--- src/rtl/imm_extend_pipe.sv ---
// imm_extend_pipe: registered immediate extension with a
// 2-entry output buffer and synchronous flush.
module imm_extend_pipe #(
  parameter int IN_W  = 16,
  parameter int OUT_W = 32,
  parameter int TAG_W = 5
) (
  input  logic             clk,
  input  logic             rst_n,
  input  logic             flush,
  input  logic             in_valid,
  output logic             in_ready,
  input  logic [IN_W-1:0]  in_imm,
  input  logic [1:0]       in_mode,
  input  logic [TAG_W-1:0] in_tag,
  output logic             out_valid,
  input  logic             out_ready,
  output logic [OUT_W-1:0] out_data,
  output logic [TAG_W-1:0] out_tag,
  output logic [1:0]       occupancy
);

  typedef struct packed {
    logic [OUT_W-1:0] data;
    logic [TAG_W-1:0] tag;
  } ent_t;

  localparam int PAD = OUT_W - IN_W;

  ent_t       buf_q [2];
  logic       head_q;
  logic       tail_q;
  logic [1:0] cnt_q;

  logic [OUT_W-1:0] sx;
  logic [OUT_W-1:0] ext;
  logic             push;
  logic             pop;

  assign in_ready  = (cnt_q != 2'd2);
  assign out_valid = (cnt_q != 2'd0);
  assign occupancy = cnt_q;
  assign out_data  = buf_q[head_q].data;
  assign out_tag   = buf_q[head_q].tag;
  assign push      = in_valid & in_ready;
  assign pop       = out_valid & out_ready;

  // Decode the extension mode into the result word.
  always_comb begin
    sx  = {{PAD{in_imm[IN_W-1]}}, in_imm};
    ext = sx;
    unique case (1'b1)
      in_mode == 2'd0: ext = sx;
      in_mode == 2'd1: ext = {{PAD{1'b0}}, in_imm};
      in_mode == 2'd2: ext = {in_imm, {PAD{1'b0}}};
      in_mode == 2'd3: ext = {sx[OUT_W-3:0], 2'b00};
      default:         ext = sx;
    endcase
  end

  // FIFO state: pointers, count and entry storage.
  always_ff @(posedge clk or negedge rst_n) begin
    if (!rst_n) begin
      head_q   <= 1'b0;
      tail_q   <= 1'b0;
      cnt_q    <= 2'd0;
      buf_q[0] <= '0;
      buf_q[1] <= '0;
    end else if (flush) begin
      head_q <= 1'b0;
      tail_q <= 1'b0;
      cnt_q  <= 2'd0;
    end else begin
      if (push) begin
        buf_q[tail_q] <= '{data: ext, tag: in_tag};
        tail_q        <= ~tail_q;
      end
      if (pop) head_q <= ~head_q;
      unique case ({push, pop})
        2'b10:   cnt_q <= cnt_q + 2'd1;
        2'b01:   cnt_q <= cnt_q - 2'd1;
        default: cnt_q <= cnt_q;
      endcase
    end
  end

endmodule

--- config.mk ---
export PLATFORM = asap7
export DESIGN_NAME = imm_extend_pipe
export DESIGN_NICKNAME = d
export VERILOG_FILES = /design/src/rtl/imm_extend_pipe.sv
export SDC_FILE = /design/constraint.sdc
export NUM_CORES = 1
export LEC_CHECK = 0
export BUFFER_PORTS_ARGS = -buffer_cell BUFx2_ASAP7_75t_R
export CAP_MARGIN = 20
export CORE_ASPECT_RATIO = 0.75
export CORE_UTILIZATION = 23
export CORNER = BC
export CTS_CLUSTER_DIAMETER = 8
export DETAILED_ROUTE_END_ITERATION = 12
export RECOVER_POWER = 100
export SYNTH_ARGS = -nofsm -noshare
export SYNTH_HDL_FRONTEND = slang
export SYNTH_SLANG_ARGS = --single-unit
--- constraint.sdc ---
# times in ps, capacitances in fF
create_clock -name clk -period 380 [get_ports clk]
set_input_delay 0 -clock clk [delete_from_list [all_inputs] [get_ports clk]]
set_output_delay 0 -clock clk [all_outputs]
set_load 2 [all_outputs]
==> flow_summary.json <==
{
  "outcome": "finished with violations",
  "failed_checks": "negative hold slack",
  "detail_route.first_pass.iterations": 4,
  "vias_in_the_first_global_route": 4712,
  "sequentialPowerShare": 0.404,
  "post_syn_area_per_cell_um2": 0.1344,
  "hp-class": "in2async",
  "ctsHtreeMaxLevel": 3,
  "path_delay_family": "simple AND/OR/NAND/NOR gates",
  "ir_drop_v": 0.002082,
  "layout-drive-gt1-share": 0.4023,
  "initial_utilization": 0.2323,
  "topRoutingLayerUsed": "M5",
  "grt_max_degree": 63,
  "cts_resized": 0,
  "clock_power_share": 0.174,
  "clock_root_buffer": "BUFx4_ASAP7_75t_R",
  "timing.rr.start": "occupancy[0]$_DFFE_PN0P_",
  "layout_commonest_cell": "BUFx2_ASAP7_75t_R",
  "floorplan.core_area_um2": 273.6,
  "power.density_cell_area_nw_per_um2": 13800,
  "synth_sequential_area_ratio": 0.4652,
  "cap_violations": 0,
  "placed_cells": 694,
  "total_of_endpoints_with_negative_setup_slack_in_the_final_report": 0,
  "number_of_nets_in_the_finished_design": 704,
  "cts_tree": "built",
  "finalHoldWorstSlack_ps": -1.219,
  "critical_path_peak_fanout": 37,
  "grt_setup_unrepaired": "no",
  "pwr-share-comb": 0.422,
  "all_layer_global_routing_usage": 0.05496,
  "wire_per_inst_um": 1.975,
  "number_of_pins_exceeding_their_max_slew_limit_in_the_final_report": 0,
  "cp-end-kind": "flop",
  "route.final.wire_length_um": 1554,
  "cts_hold_buffers": 75,
  "m4WireLength_um": 130,
  "cell_by_cell_listing_of_the_critical_path": "INVx5 > OA211x2 > NAND2x1 > OA21x2 > BUFx2",
  "cp.arrival_ps": 332,
  "detailroute.via_count": 4982,
  "syn-cell-area_um2": 63.55,
  "timing_worst_slew_pin_value_ps": 231.8,
  "fin_setup_tns_ps": 0,
  "async_reset_ff_frac": 1.000,
  "synth_ff_type": "DFFASRHQNx1_ASAP7_75t_R",
  "drtAntennaViolNets": 0,
  "cp_data_required_time_ps": 416,
  "criticalPathCategory": "reg2reg",
  "flip_flop_and_latch_count_after_synthesis": 78,
  "max_clock_freq_mhz": 3381,
  "clock-skew-final_ps": 2.548,
  "antennaDiodeCount": 0,
  "die_h_um": 16.40,
  "die_width_um": 21.19,
  "timing.critical_path.from": "occupancy[0]$_DFFE_PN0P_",
  "placed_area_um2": 72.19,
  "route.m3.wl_um": 755,
  "clk_path_buf_depth": 2,
  "synth_warnings": 1,
  "slowest_stage_delay_on_critical_path_ps": 105,
  "p_leak_nw": 35.00,
  "p_sw_frac": 0.3409,
  "post-cts-setup-buffer-count": 0,
  "cell_internal_pwr_uw": 719.9,
  "clock_sinks": 78,
  "areaGrowthSynthToFinish_pct": 24.52,
  "layout_worst_path_cycle_share": 0.7784,
  "dieArea_um2": 347.5,
  "syn-instance-count": 473,
  "area_leader_netlist": "DFFASRHQNx1_ASAP7_75t_R",
  "detailedPlacementHpwl_um": 993.9,
  "total_number_of_placement_rows": 53,
  "port_buffers": 68,
  "globalplace.congestion": 0.5502,
  "ios": 69,
  "first_pass_grt_wire_length_um": 2397,
  "finalNonFillerCells": 787,
  "critPathBufInv": 2,
  "finalWorstPathRequiredPeriod_ps": 295.8,
  "synth.top_cells.by_area": "DFFASRHQNx1_ASAP7_75t_R, OA21x2_ASAP7_75t_R, AO21x1_ASAP7_75t_R",
  "hold_viol": 2,
  "cts.clk_slew.worst_paths_ps": 19,
  "critical_path.slowest_cell": "NAND2x1_ASAP7_75t_R",
  "design_area_um2": 79.14,
  "wl_m2_um": 622,
  "residual_overflow_from_global_routing": 0,
  "post_drt_via_cell_ratio": 6.330,
  "synth_top_area_share": 0.4652,
  "cts_buffers": 9,
  "timing.max_slew.rel_slack": 0.2756,
  "most-common-layout-cells": "BUFx2_ASAP7_75t_R, OA21x2_ASAP7_75t_R, AO21x1_ASAP7_75t_R",
  "worstSetupStartpointType": "flop",
  "clock_latency_ps": 48,
  "p_sw_uw": 372.4,
  "synthDistinctLibCells": 22,
  "first_iter_violations": 119,
  "route.detailed.drc": 0
}
==> per-layer routing <==
layer | vias to the layer above | GRT usage
M7 | - | 0
M6 | 0 | 0
M5 | 0 | 0.01286
M4 | 52 | 0.02364
M3 | 243 | 0.1137
M2 | 2803 | 0.1175
M1 | 1884 | -
==> cells by family (layout without fill, tap and decap cells) <==
family                 count (synthesis)  after routing  synth area share
XOR/XNOR                               2              2          0.005047
AND/OR/NAND/NOR                       67             67           0.09612
AO/OA/AOI/OAI                        210            210            0.3255
buffers and inverters                115            246            0.1074
flip-flops                            78             78            0.4652
other                                  1             78         0.0006882
==> path summary, 6_finish.rpt <==
kind / to / slack [ps] / cells past startpoint
max: buf_q[52]$_DFFE_PN0P_ / 84 / 5
min: buf_q[2]$_DFFE_PN0P_ / -1 / 3
max reg2reg: buf_q[52]$_DFFE_PN0P_ / 84 / 5
min reg2reg: buf_q[73]$_DFFE_PN0P_ / 40 / 1
max in group asynchronous: buf_q[38]$_DFFE_PN0P_ / 266 / 4
min in group clk: buf_q[73]$_DFFE_PN0P_ / 3 / 5
==> power groups by stage <==
stage          registers (mW)  clock network [mW]  logic (mW)
2_1_floorplan           0.444                   0       0.361
3_3_place_gp            0.449                   0       0.440
3_5_place_dp            0.450                   0       0.442
4_1_cts                 0.442               0.193       0.465
5_1_grt                 0.446               0.203       0.487
6_report                0.441               0.190       0.461
==> worst register-to-register path, stage delays in order (launching register included) <==
cell and delay [ps]:
DFFASRHQNx1_ASAP7_75t_R 70, INVx5_ASAP7_75t_R 9, OA211x2_ASAP7_75t_R 39, NAND2x1_ASAP7_75t_R 108, OA21x2_ASAP7_75t_R 45, BUFx2_ASAP7_75t_R 14
==> metrics by stage <==
step                setup slack, ps  power (mW)    util
global route                  75.16       1.136  0.2893
finish                        84.21       1.092  0.2893
floorplan                     208.9      0.8052       -
detailed placement            136.8      0.8922  0.2639
global placement              138.3      0.8894  0.2639
CTS                           121.9       1.100  0.2894
==> synthesized netlist by cell type, types with 3 or more instances <==
library cell             count
BUFx2_ASAP7_75t_R           21
AND2x2_ASAP7_75t_R           7
OAI21x1_ASAP7_75t_R          3
AO21x1_ASAP7_75t_R          91
BUFx6f_ASAP7_75t_R           8
OA21x2_ASAP7_75t_R          95
INVx1_ASAP7_75t_R           78
AOI21x1_ASAP7_75t_R          4
DFFASRHQNx1_ASAP7_75t_R     78
AND3x1_ASAP7_75t_R          13
BUFx3_ASAP7_75t_R            7
AND4x1_ASAP7_75t_R           4
AO22x1_ASAP7_75t_R          14
NAND2x1_ASAP7_75t_R         39
==> registers in the layout, indices dropped and copies added, names as in the netlist <==
| signal | count |
|---|---|
| head_q | 1 |
| occupancy | 2 |
| tail_q | 1 |
| buf_q | 74 |
==> layout make-up <==
type / count / area, um^2
clock buffer: 9 / 0.9185
clock inverter: 7 / 0.5978
fill: 1320 / 194.4
inverter: 79 / 3.514
multi-input combinational: 279 / 27.00
sequential: 78 / 29.57
tap: 106 / 3.091
tie: 78 / 3.412
timing repair buffer: 151 / 11.04
Note: power is estimated with default switching activity, not from simulation.
